### src/rtl/axis_mem_write_arbiter.sv
// axis_mem_write_arbiter: round-robin, packet-locked arbiter of two AXIS producers
// onto one registered AXIS write port, with per-port packet counters and an over-length flag.
module axis_mem_write_arbiter #(
    parameter int DATA_WIDTH = 32,
    parameter int MAX_BEATS  = 256,
    parameter int CNT_WIDTH  = 16
) (
    input  logic                    axis_aclk,
    input  logic                    axis_aresetn,
    input  logic [DATA_WIDTH-1:0]   s00_axis_tdata,
    input  logic [DATA_WIDTH/8-1:0] s00_axis_tstrb,
    input  logic                    s00_axis_tvalid,
    input  logic                    s00_axis_tlast,
    output logic                    s00_axis_tready,
    input  logic [DATA_WIDTH-1:0]   s01_axis_tdata,
    input  logic [DATA_WIDTH/8-1:0] s01_axis_tstrb,
    input  logic                    s01_axis_tvalid,
    input  logic                    s01_axis_tlast,
    output logic                    s01_axis_tready,
    output logic [DATA_WIDTH-1:0]   m00_axis_tdata,
    output logic [DATA_WIDTH/8-1:0] m00_axis_tstrb,
    output logic                    m00_axis_tvalid,
    output logic                    m00_axis_tlast,
    input  logic                    m00_axis_tready,
    output logic [1:0]              grant,
    output logic [CNT_WIDTH-1:0]    pkt_cnt0,
    output logic [CNT_WIDTH-1:0]    pkt_cnt1,
    output logic                    err_overlen
);
    localparam int SW = DATA_WIDTH / 8;
    localparam int BW = (MAX_BEATS > 1) ? $clog2(MAX_BEATS) : 1;
    localparam logic [1:0] IDLE = 2'd0;
    localparam logic [1:0] GNT0 = 2'd1;
    localparam logic [1:0] GNT1 = 2'd2;

    logic [1:0]            state_q, state_d;
    logic                  last_grant_q, last_grant_d;
    logic [BW-1:0]         beat_cnt_q, beat_cnt_d;
    logic [DATA_WIDTH-1:0] data_q, data_d;
    logic [SW-1:0]         strb_q, strb_d;
    logic                  valid_q, valid_d;
    logic                  last_q, last_d;
    logic [CNT_WIDTH-1:0]  pkt0_q, pkt0_d, pkt1_q, pkt1_d;
    logic                  err_q, err_d;
    logic                  slot_free, sel, acc, sel_last, limit, last_out;
    logic [DATA_WIDTH-1:0] sel_data;
    logic [SW-1:0]         sel_strb;

    // The output slice can take a new beat when empty or being drained this cycle.
    assign slot_free       = ~valid_q | m00_axis_tready;
    assign s00_axis_tready = (state_q == GNT0) & slot_free;
    assign s01_axis_tready = (state_q == GNT1) & slot_free;
    assign sel             = state_q == GNT1;
    assign acc             = (s00_axis_tvalid & s00_axis_tready) | (s01_axis_tvalid & s01_axis_tready);
    assign sel_data        = sel ? s01_axis_tdata : s00_axis_tdata;
    assign sel_strb        = sel ? s01_axis_tstrb : s00_axis_tstrb;
    assign sel_last        = sel ? s01_axis_tlast : s00_axis_tlast;
    assign limit           = beat_cnt_q == BW'(MAX_BEATS - 1);
    assign last_out        = sel_last | limit;

    always_comb begin
        state_d      = state_q;
        last_grant_d = last_grant_q;
        beat_cnt_d   = beat_cnt_q;
        data_d       = data_q;
        strb_d       = strb_q;
        valid_d      = valid_q;
        last_d       = last_q;
        pkt0_d       = pkt0_q;
        pkt1_d       = pkt1_q;
        err_d        = err_q;
        // On a tie the port that did not own the previous packet wins.
        if (state_q == IDLE && (s00_axis_tvalid | s01_axis_tvalid))
            state_d = (s00_axis_tvalid & (~s01_axis_tvalid | last_grant_q)) ? GNT0 : GNT1;
        if (acc) begin
            data_d     = sel_data;
            strb_d     = sel_strb;
            last_d     = last_out;
            valid_d    = 1'b1;
            beat_cnt_d = last_out ? '0 : beat_cnt_q + BW'(1);
            if (last_out) begin
                state_d      = IDLE;
                last_grant_d = sel;
                pkt0_d       = sel ? pkt0_q : pkt0_q + CNT_WIDTH'(1);
                pkt1_d       = sel ? pkt1_q + CNT_WIDTH'(1) : pkt1_q;
                err_d        = err_q | (limit & ~sel_last);
            end
        end else if (valid_q & m00_axis_tready) begin
            valid_d = 1'b0;
        end
    end

    always_ff @(posedge axis_aclk or negedge axis_aresetn) begin
        if (!axis_aresetn) begin
            state_q      <= IDLE;
            last_grant_q <= 1'b1;
            beat_cnt_q   <= '0;
            data_q       <= '0;
            strb_q       <= '0;
            valid_q      <= 1'b0;
            last_q       <= 1'b0;
            pkt0_q       <= '0;
            pkt1_q       <= '0;
            err_q        <= 1'b0;
        end else begin
            state_q      <= state_d;
            last_grant_q <= last_grant_d;
            beat_cnt_q   <= beat_cnt_d;
            data_q       <= data_d;
            strb_q       <= strb_d;
            valid_q      <= valid_d;
            last_q       <= last_d;
            pkt0_q       <= pkt0_d;
            pkt1_q       <= pkt1_d;
            err_q        <= err_d;
        end
    end

    assign m00_axis_tdata  = data_q;
    assign m00_axis_tstrb  = strb_q;
    assign m00_axis_tvalid = valid_q;
    assign m00_axis_tlast  = last_q;
    assign grant           = {state_q == GNT1, state_q == GNT0};
    assign pkt_cnt0        = pkt0_q;
    assign pkt_cnt1        = pkt1_q;
    assign err_overlen     = err_q;
endmodule

### config.mk
export PLATFORM = ihp-sg13g2
export DESIGN_NAME = axis_mem_write_arbiter
export DESIGN_NICKNAME = d
export VERILOG_FILES = /design/src/rtl/axis_mem_write_arbiter.sv
export SDC_FILE = /design/constraint.sdc
export NUM_CORES = 1
export LEC_CHECK = 0
export BUFFER_PORTS_ARGS = -buffer_cell sg13g2_buf_2
export CAP_MARGIN = 20
export CORE_ASPECT_RATIO = 0.9
export CORE_MARGIN = 25
export CORE_UTILIZATION = 25
export DETAILED_ROUTE_END_ITERATION = 10
export SLEW_MARGIN = 30
export SYNTH_ARGS = -nofsm -noshare
export SYNTH_HDL_FRONTEND = slang
export SYNTH_SLANG_ARGS = --single-unit
### constraint.sdc
create_clock -name axis_aclk -period 3.5 [get_ports axis_aclk]
set_clock_uncertainty 0.1 [all_clocks]
set_input_delay 0.7 -clock axis_aclk [delete_from_list [all_inputs] [get_ports axis_aclk]]
set_output_delay 0.7 -clock axis_aclk [all_outputs]
set_load 0.005 [all_outputs]
# Word level (Yosys, flattened, before mapping)
# Index checks and enable logic that the tools add are counted.
[op_classes] reduce_logical=6 n_eq_ne=3 muxes=10 n_addsub=3 n_bitwise=17
[ops] cell="$add A16 B1 Y16 const B" count=2
[ops] cell="$mux W32" count=1
[ops] cell="$add A8 B1 Y8 const B" count=1
[ops] cell="$eq A8 B8 Y1 const B" count=1
[ops] cell="$mux W2" count=4
[ops] cell="$mux W8" count=1
[ops] cell="$and A1 B1 Y1" count=7
[ops] cell="$or A1 B1 Y1" count=6
[ops] cell="$reduce_and A3 Y1" count=2
[ops] cell="$mux W4" count=1
[ops] cell="$not A1 Y1" count=4
[ops] cell="$mux W1" count=3
[ops] cell="$eq A2 B1 Y1 const B" count=1
[ops] cell="$eq A2 B2 Y1 const B" count=1
[ops] cell="$logic_not A2 Y1" count=1
[ops] cell="$reduce_and A2 Y1" count=1
[ops] cell="$reduce_bool A2 Y1" count=1
[ops] cell="$logic_and A1 B1 Y1" count=1
[totals] reg_bits=82 out_inout_bits=75

# Longest topological paths before layout
# Gate-level depths: netlist of the first run.
[logic_depth] ltp_word=7 mapped_depth=7

# Worst setup path after synthesis of the first run
# Ideal clock, no wire load.
[synth_path] kind="input to output" from="in m00_axis_tready" to="out s00_axis_tready" required_time_ns=2.700 path_slack_ns=1.802 path_buffers=0 arrival_ns=0.898 stages=2 path_cell_list="nand2b_1 -> and2_1"
[synth_between] elab_chain_cells=2
[synth_lines] element="from (decl)" line_no="24" source="input logic m00_axis_tready,"
[synth_lines] element="$or A1 B1 Y1" line_no="50" source="assign slot_free = ~valid_q | m00_axis_tready;"
[synth_lines] element="$and A1 B1 Y1" line_no="51" source="assign s00_axis_tready = (state_q == GNT0) & slot_free;"
[synth_lines] element="to (decl)" line_no="14" source="output logic s00_axis_tready,"
# No other way between the ends.

# Worst setup path in the final report of the first run
[layout_path] from="reg state_q[1]" to="out s01_axis_tready"
[layout_between] elab_chain_cells=2
[layout_lines] element="from (decl)" line_no="36" source="logic [1:0] state_q, state_d;"
[layout_lines] element="from (signal assigned)" line_no="106" source="state_q <= state_d;"
[layout_lines] element="$eq A2 B2 Y1" line_no="52" source="assign s01_axis_tready = (state_q == GNT1) & slot_free;"
[layout_lines] element="$and A1 B1 Y1" line_no="52"
[layout_lines] element="to (decl)" line_no="19" source="output logic s01_axis_tready,"
# No other way between the ends.

==> results.md, run 1 <==
* Sequential fraction of the synthesis area at 56.8%
* CTS root buf: buf_8
* Routed wire length at 16400 um
* Crit Path Class: flop to output pin
* Critical R2R Capture: pkt_cnt1[12]$_DFFE_PN0P_
* FF-to-FF path depth at 7
* Flop2flop setup slack at 1.71 ns
* Fin crit share at 57.6%
* Metal3 wire len at 7140 um
* Number of max-fanout violations in the final report at 1
* IO Count at 154
* Count of final setup violators at 0
* Routed WL per cell at 31.9 um
* Yosys Warn Count at 1
* Bufs on Longest Clock Path at 2
* DRT Metal2 WL at 9200 um
* Routability cong. at 0.582
* CTS H-tree depth at 4
* Top fanout value on the critical path at 7
* Sw Pwr at 767 uW
* Worst reg2reg startpoint: beat_cnt_q[0]$_DFFE_PN0P_
* Syn-to-layout area delta at 32.1%
* Pins Over Slew Limit at 0
* Syn Area/Cell at 22.3 um2
* Maximum vdd drop at 5.75 mV
* Post-layout minimum cycle time at 2.02 ns
* Design area at 9340 um2
* Net Count, Synth at 396
* Seq pwr share at 49.4%
* Mapped Cells at 317
* Run status: complete, but fails checks
* Clock-pin slew on the worst setup and hold paths at 0.03 ns
* Num CTS Buffers at 17
* Postcts setup bufs at 0
* Hold Vio Cnt, Final at 0
* Post-synthesis simple-gate area fraction at 11.7%
* Predominant post-synthesis flop cell: dfrbpq_1
* Rows at 41
* Comb power frac at 22.7%
* Max Freq at 496 MHz
* Crit path required time at 2.70 ns
* Share of cells above drive strength 1 at 33.7%
* DRC viols at 0
* Taps Inserted at 0
* XOR/XNOR share of the synthesized area at 7.19%
* Max_cap viols at 0
* Slew @ Worst Pin at 0.251 ns
* Top-count cell post-synth: dfrbpq_1
* Nets at 581
* Highest Signal Layer: Metal4
* Initial antenna violation count at 0
* Distinct cells, synth at 26
* Net Sw Frac at 21.2%
* Cell Area, Synth at 7070 um2
* Vias in the first global route at 3221
* Leakage at 1.19 uW
* Post-synth top cells: 82 x dfrbpq_1, 74 x mux2_1, 30 x xnor2_1
* Crit path DAT at 1.22 ns
* RSZ-0062 raised after global routing: no
* Starting density of the core at 25.8%
* Crit end category: output pin
* Congestion Overflow GR at 0
* DIE WIDTH at 227 um
* Worst min path class: flop to flop
* Mux share of post-synthesis cell area at 19.0%
* Synth area leader: dfrbpq_1
* Post-cts gate resize count at 0
* CP endpoint: s01_axis_tready
* Worst setup SP type: flop
* Pwr/cell area at 387 nW/um2
* Clk pwr share at 27.9%
* Largest family of logic cells by synthesized area: multiplexers
* Port Buffer Count at 153
* Die ar. at 47600 um2
* Clock sink count at 82
* Area post-placement at 8510 um2
* DPL Wire Length at 13600 um
* Largest net degree at the start of global routing at 17
* Core area at 27400 um2
* Int Pwr at 2850 uW
* Final cell utilization of the core at 34.1%
* Yosys reg bits at 82
* Antenna diode count at 0
* ANT nets after route at 0
* First-pass GRT wire length at 24000 um
* Failing checks: max-fanout violations
* CTS tree: done
* Largest cells by area after synthesis: dfrbpq_1 57%, mux2_1 19%, xnor2_1 6.2%
* DR pass1 iterations at 4
* Die Height at 210 um
* Metal4 wire length at 55 um
* Setup TNS Final at 0 ns
* Vias per inst at 5.62
* 1st-iter DRT viols at 129
* Synth top area share at 56.8%
* Relative slew slack at 90.0%
* All-Layer GR Usage at 4.53%
* Hold buffers post-CTS at 0
* Compound-Gate Fraction of Synth Area at 2.80%
* Total number of vias at 2890
* Setup crit start: state_q[1]$_DFF_PN0_
* Later-pin clock latency in the skew report at 0.29 ns
state kept, by name, summed over array words and instances, names as in the netlist:
name and count:
pkt_cnt1 16, m00_axis_tlast 1, last_grant_q 1, m00_axis_tdata 32
state_q 2, m00_axis_tvalid 1, pkt_cnt0 16, m00_axis_tstrb 4
err_overlen 1, beat_cnt_q 8
worst max-delay path: stages, from the launching register on:
cell and delay, ns:
dfrbpq_1 0.23, nand2b_1 0.25, buf_1 0.23, nor2_1 0.11, buf_2 0.11
cell usage in the layout, fill, tap and decap left out:
| master | instances |
|---|---|
| nand3b_1 | 3 |
| and3_1 | 6 |
| buf_8 | 1 |
| mux2_1 | 74 |
| xor2_1 | 5 |
| a21oi_1 | 5 |
| nand2_1 | 14 |
| nor3_1 | 1 |
| xnor2_1 | 30 |
| or3_1 | 1 |
| nor3_2 | 1 |
| o21ai_1 | 8 |
| nand4_1 | 10 |
| inv_1 | 20 |
| and4_1 | 4 |
| buf_2 | 153 |
| and2_1 | 7 |
| dfrbpq_1 | 82 |
| nor2b_1 | 4 |
| nor4_1 | 1 |
| buf_1 | 28 |
| a21oi_2 | 2 |
| nand3_1 | 21 |
| nor2_1 | 8 |
| a21o_1 | 4 |
| buf_16 | 16 |
| nand2b_1 | 5 |
power by group through the flow:
stage	Clock (uW)	Combinational, uW	Sequential, uW
floorplan	0	475	1780
global placement	0	822	1800
detailed placement	0	844	1800
CTS	1030	848	1790
global route	1070	910	1820
finish	1010	821	1790
how the worst min path moves through the flow:
stage | startpoint | end | slack, ns | depth (start not counted)
after global routing | err_overlen$_DFFE_PN0P_ | err_overlen$_DFFE_PN0P_ | 0.20 | 2
after floorplan | err_overlen$_DFFE_PN0P_ | err_overlen$_DFFE_PN0P_ | 0.17 | 2
final | pkt_cnt1[15]$_DFFE_PN0P_ | pkt_cnt1[15]$_DFFE_PN0P_ | 0.18 | 1
after CTS | pkt_cnt1[15]$_DFFE_PN0P_ | pkt_cnt1[15]$_DFFE_PN0P_ | 0.18 | 1
after global placement | pkt_cnt1[15]$_DFFE_PN0P_ | pkt_cnt1[15]$_DFFE_PN0P_ | 0.17 | 1
after detailed placement | err_overlen$_DFFE_PN0P_ | err_overlen$_DFFE_PN0P_ | 0.17 | 2
cell type report:
class	instances	area [um2]
Multi-Input combinational cell	214	2870
Fill cell	1746	18000
Clock buffer	17	749
Inverter	6	32.7
Sequential cell	82	4020
Timing Repair Buffer	181	1590
Clock inverter	14	76.2
per-layer routing:
| layer | vias to the layer above | GRT usage [%] |
|---|---|---|
| Metal4 | 0 | 0 |
| Metal2 | 1317 | 11.1 |
| Metal1 | 1558 | - |
| Metal3 | 15 | 7.34 |
| Metal5 | - | 0 |
kinds of logic (layout without fill, tap and decap cells):
logic type             count (synthesis)  after routing
AO/OA/AOI/OAI                         19             19
XOR/XNOR                              35             35
buffers and inverters                 21            218
flip-flops                            82             82
multiplexers                          74             74
AND/OR/NAND/NOR                       86             86
through the flow:
| step | setup slack [ns] | total power, uW | instances | hold slack [ns] |
|---|---|---|---|---|
| after floorplan | 1.80 | 2250 | 317 | 0.167 |
| after CTS | 1.41 | 3670 | 514 | 0.182 |
| after global routing | 1.32 | 3800 | 514 | 0.203 |
| final | 1.48 | 3620 | 514 | 0.178 |
| after global placement | 1.35 | 2620 | 483 | 0.171 |
| after detailed placement | 1.26 | 2640 | 483 | 0.172 |
Note: power is estimated with default switching activity, not from simulation.
==> run 2, diff against run 1 <==
clock period = 1.8 ns   (was 3.5 ns; I/O delays follow)
==> results.md, run 2 (synthesis results as in run 1) <==
* Core area at 27400 um2
* Largest register FFs at 32
* Area post-placement at 8590 um2
* Vias in the first global route at 3220
* Crit end category: flop
* Routed wire length at 16600 um
* Slowest cell on the critical path: mux2_1
* Failing checks: max-fanout violations
* Max Freq at 615 MHz
* CTS H-tree depth at 4
* Share of cells above drive strength 1 at 35.2%
* CP delay by family, top: simple AND/OR/NAND/NOR gates
* Later-pin clock latency in the skew report at 0.29 ns
* Postcts setup bufs at 0
* Taps Inserted at 0
* ANT nets after route at 0
* Crit path required time at 1.87 ns
* Number of max-fanout violations in the final report at 1
* Starting density of the core at 25.8%
* Antenna diode count at 0
* DIE WIDTH at 227 um
* Count of final setup violators at 0
* DRT Metal2 WL at 9300 um
* Clock sink count at 82
* Total number of vias at 2937
* Top fanout value on the critical path at 7
* Run status: complete, but fails checks
* Hold Vio Cnt, Final at 0
* Syn-to-layout area delta at 33.2%
* RSZ-0062 raised after global routing: no
* Routability cong. at 0.587
* Nets at 587
* DRC viols at 0
* Most frequent cells in the layout: 162 x buf_2, 82 x dfrbpq_1, 74 x mux2_1
* Leakage at 1.19 uW
* CTS root buf: buf_8
* Crit path DAT at 1.70 ns
* DR pass1 iterations at 4
* Cell chain of the critical path: nand2b_1 > mux2_1 > a21oi_2 > buf_1 > nand4_1 > xnor2_1
* Die ar. at 47600 um2
* Bufs on Longest Clock Path at 2
* CTS tree: done
* First-pass GRT wire length at 24100 um
* Vias per inst at 5.65
* All-Layer GR Usage at 4.58%
* Pins Over Slew Limit at 0
* Metal3 wire len at 7130 um
* Crit Path Class: flop to flop
* Post-layout minimum cycle time at 1.63 ns
* Hold buffers post-CTS at 0
* Setup TNS Final at 0 ns
* Worst setup SP type: flop
* Congestion Overflow GR at 0
* 1st-iter DRT viols at 141
* Clock-pin slew on the worst setup and hold paths at 0.03 ns
* Largest net degree at the start of global routing at 17
* Metal4 wire length at 192 um
* CP Buf/Inv Count at 1
* Fin crit share at 90.3%
* FILL cells at 1713
* Initial antenna violation count at 0
* Max_cap viols at 0
* Die Height at 210 um
* Design area at 9420 um2
* Worst min path class: flop to flop
* Port Buffer Count at 153
* Post-cts gate resize count at 0
* Slowest cell delay on critical path at 0.27 ns
* Num CTS Buffers at 17
* IO Count at 154
* Rows at 41
* Maximum vdd drop at 7.93 mV
* DPL Wire Length at 13800 um
* Pwr/cell area at 754 nW/um2
* Commonest non-fill, non-tap cell in the layout: buf_2
* Slew @ Worst Pin at 0.250 ns
* Routed WL per cell at 32.0 um
* Relative slew slack at 90.0%
==> run 2: cell count changes in the layout (fill, tap and decap cells not counted) <==
cell | previous run | this run
buf_1 | 28 | 24
buf_8 | 1 | 2
buf_2 | 153 | 162
==> run 2: area by class of cell <==
cell class / instances / area (um2) / share of cell area (%)
repair buffers: 187 / 1670 / 17.7
clock buffers: 17 / 749 / 7.96
inverters: 6 / 32.7 / 0.347
flip-flops and latches: 82 / 4020 / 42.7
clock inverters: 14 / 76.2 / 0.809
multi-input cells: 214 / 2870 / 30.5
==> run 2: where the power goes <==
part | internal [uW] | switching, uW | total (uW)
combinational | 982 | 677 | 1660
clock | 1350 | 617 | 1970
sequential | 3240 | 235 | 3470
total | 5570 | 1530 | 7100
==> run 2: metrics by stage <==
stage	cells	hold slack, ns	setup WS (ns)	util (%)	total power (uW)
floorplan	317	0.167	0.486	-	4380
global placement	489	0.170	0.243	31.4	5150
detailed placement	489	0.173	0.159	31.4	5200
CTS	520	0.184	0.159	34.4	7210
global route	520	0.194	0.0314	34.4	7450
finish	520	0.181	0.174	34.4	7100
==> run 2: worst paths after layout <==
path,cells after the start,start,slack [ns],to
worst max-delay path,6,state_q[1]$_DFF_PN0_,0.17,pkt_cnt1[12]$_DFFE_PN0P_
worst min-delay path,1,pkt_cnt1[15]$_DFFE_PN0P_,0.18,pkt_cnt1[15]$_DFFE_PN0P_
worst max register to register,6,state_q[1]$_DFF_PN0_,0.17,pkt_cnt1[12]$_DFFE_PN0P_
worst min register to register,1,pkt_cnt1[15]$_DFFE_PN0P_,0.18,pkt_cnt1[15]$_DFFE_PN0P_
max in group asynchronous,3,axis_aresetn,0.93,m00_axis_tdata[12]$_DFFE_PN0P_
min in group asynchronous,2,axis_aresetn,0.36,m00_axis_tdata[28]$_DFFE_PN0P_
==> run 2: routing by layer <==
| metal | part of all wire [%] | global-route usage, % | up-vias |
|---|---|---|---|
| Metal1 | - | - | 1574 |
| Metal5 | 0 | 0 | - |
| Metal4 | 1.2 | 0.0181 | 0 |
| Metal2 | 56 | 11.4 | 1338 |
| Metal3 | 43 | 7.26 | 25 |
==> run 3, diff against run 2 <==
clock period = 1.9 ns   (was 1.8 ns; I/O delays follow)
==> results.md, run 3 (synthesis results as in run 1) <==
* Largest net degree at the start of global routing at 17
* Worst min path class: flop to flop
* Starting density of the core at 25.8%
* Worst reg2reg startpoint: beat_cnt_q[0]$_DFFE_PN0P_
* Rows at 41
* Number of max-fanout violations in the final report at 1
* Clock-pin slew on the worst setup and hold paths at 0.03 ns
* Max_cap viols at 0
* Run status: complete, but fails checks
* Post-layout minimum cycle time at 1.73 ns
* Max Freq at 579 MHz
* Antenna diode count at 0
* Worst setup SP type: flop
* Total number of vias at 2973
* Syn-to-layout area delta at 32.7%
* Commonest non-fill, non-tap cell in the layout: buf_2
* Die Height at 210 um
* Failing checks: max-fanout violations
* Hold Startpoint: pkt_cnt0[15]$_DFFE_PN0P_
* DPL Wire Length at 13800 um
* Crit path DAT at 1.25 ns
* Congestion Overflow GR at 0
* Most frequent cells in the layout: 155 x buf_2, 82 x dfrbpq_1, 74 x mux2_1
* Routability cong. at 0.585
* Cell chain of the critical path: nand2b_1 > buf_1 > nor2_1 > buf_2
* Count of final setup violators at 0
* All-Layer GR Usage at 4.68%
* FF-to-FF path depth at 6
* Setup TNS Final at 0 ns
* Initial antenna violation count at 0
* 1st-iter DRT viols at 138
* CP endpoint: s01_axis_tready
* Taps Inserted at 0
* IO Count at 154
* Pins Over Slew Limit at 0
* Die ar. at 47600 um2
* CP Buf/Inv Count at 2
* CTS tree: done
* Clk pwr share at 27.8%
* Final Non-Filler Cells at 519
* DIE WIDTH at 227 um
* CTS root buf: buf_8
* Critical R2R Capture: pkt_cnt1[14]$_DFFE_PN0P_
* CTS H-tree depth at 4
* Later-pin clock latency in the skew report at 0.30 ns
* ANT nets after route at 0
* Slowest cell delay on critical path at 0.26 ns
* Postcts setup bufs at 0
* Comb power frac at 22.9%
* Vias per inst at 5.73
* Hold buffers post-CTS at 0
* Routed wire length at 16700 um
* Sw Pwr at 1430 uW
* Share of cells above drive strength 1 at 33.7%
* Core area at 27400 um2
* CP delay by family, top: buffers and inverters
* Metal4 wire length at 113 um
* Placed cells at 488
* Crit end category: output pin
* Slowest cell on the critical path: buf_1
* Crit path required time at 1.42 ns
* Port Buffer Count at 153
* Hold Vio Cnt, Final at 0
* DR pass1 iterations at 4
* Int Pwr at 5250 uW
* Pwr/cell area at 712 nW/um2
* Relative slew slack at 89.7%
* First-pass GRT wire length at 24400 um
* Leakage at 1.19 uW
* Final cell utilization of the core at 34.3%
* Vias in the first global route at 3242
* Fin crit share at 90.9%
* Flop2flop setup slack at 0.31 ns
* Routed WL per cell at 32.2 um
* Num CTS Buffers at 17
* Metal3 wire len at 7240 um
* Post-cts gate resize count at 0
* Clock sink count at 82
* DRC viols at 0
* Nets at 586
* Bufs on Longest Clock Path at 2
* Largest register FFs at 32
* Crit Path Class: flop to output pin
* RSZ-0062 raised after global routing: no
* DRT Metal2 WL at 9360 um
* Maximum vdd drop at 15.2 mV
* Crit path depth at 4
* Setup crit start: state_q[1]$_DFF_PN0_
* Seq pwr share at 49.3%
* Slew @ Worst Pin at 0.257 ns
* Top fanout value on the critical path at 8
* Net Sw Frac at 21.4%
==> run 3: cell count changes in the layout (fill, tap and decap cells not counted) <==
cell	delta
buf_1	+7
buf_2	-7
buf_8	-1
==> run 3: layer usage <==
layer | global-route usage, % | share of wire (%)
Metal5 | 0 | 0
Metal4 | 0 | 0.68
Metal3 | 7.46 | 43
Metal2 | 11.7 | 56
==> run 3: worst min-delay path by stage <==
stage | to | slack [ns] | depth (start not counted)
after floorplan | err_overlen$_DFFE_PN0P_ | 0.17 | 2
after global placement | pkt_cnt1[15]$_DFFE_PN0P_ | 0.17 | 1
after detailed placement | pkt_cnt1[15]$_DFFE_PN0P_ | 0.17 | 1
after CTS | pkt_cnt1[15]$_DFFE_PN0P_ | 0.18 | 1
after global routing | pkt_cnt0[15]$_DFFE_PN0P_ | 0.19 | 1
final | pkt_cnt0[15]$_DFFE_PN0P_ | 0.18 | 1
==> run 3: final cells by class <==
cell class                      instances  area, um2
Sequential cell                        82       4020
Inverter                                6       32.7
Clock inverter                         14       76.2
Multi-Input combinational cell        214       2870
Clock buffer                           17        749
Timing Repair Buffer                  186       1630
Fill cell                            1748      18000
==> run 3: metrics by stage <==
step	hold slack (ns)	instance area [um2]	worst slack (ns)	total power (uW)
after global placement	0.172	8550	0.304	4840
after detailed placement	0.174	8550	0.278	4880
after floorplan	0.167	7070	0.578	4150
after global routing	0.190	9380	0.0128	7010
final	0.177	9380	0.173	6680
after CTS	0.182	9380	0.112	6780
==> run 3: power by group through the flow <==
stage	logic [uW]	registers, uW	clock network, uW
2_1_floorplan	876	3270	0
3_3_place_gp	1530	3300	0
3_5_place_dp	1570	3320	0
4_1_cts	1570	3300	1910
5_1_grt	1680	3350	1980
6_report	1530	3290	1860
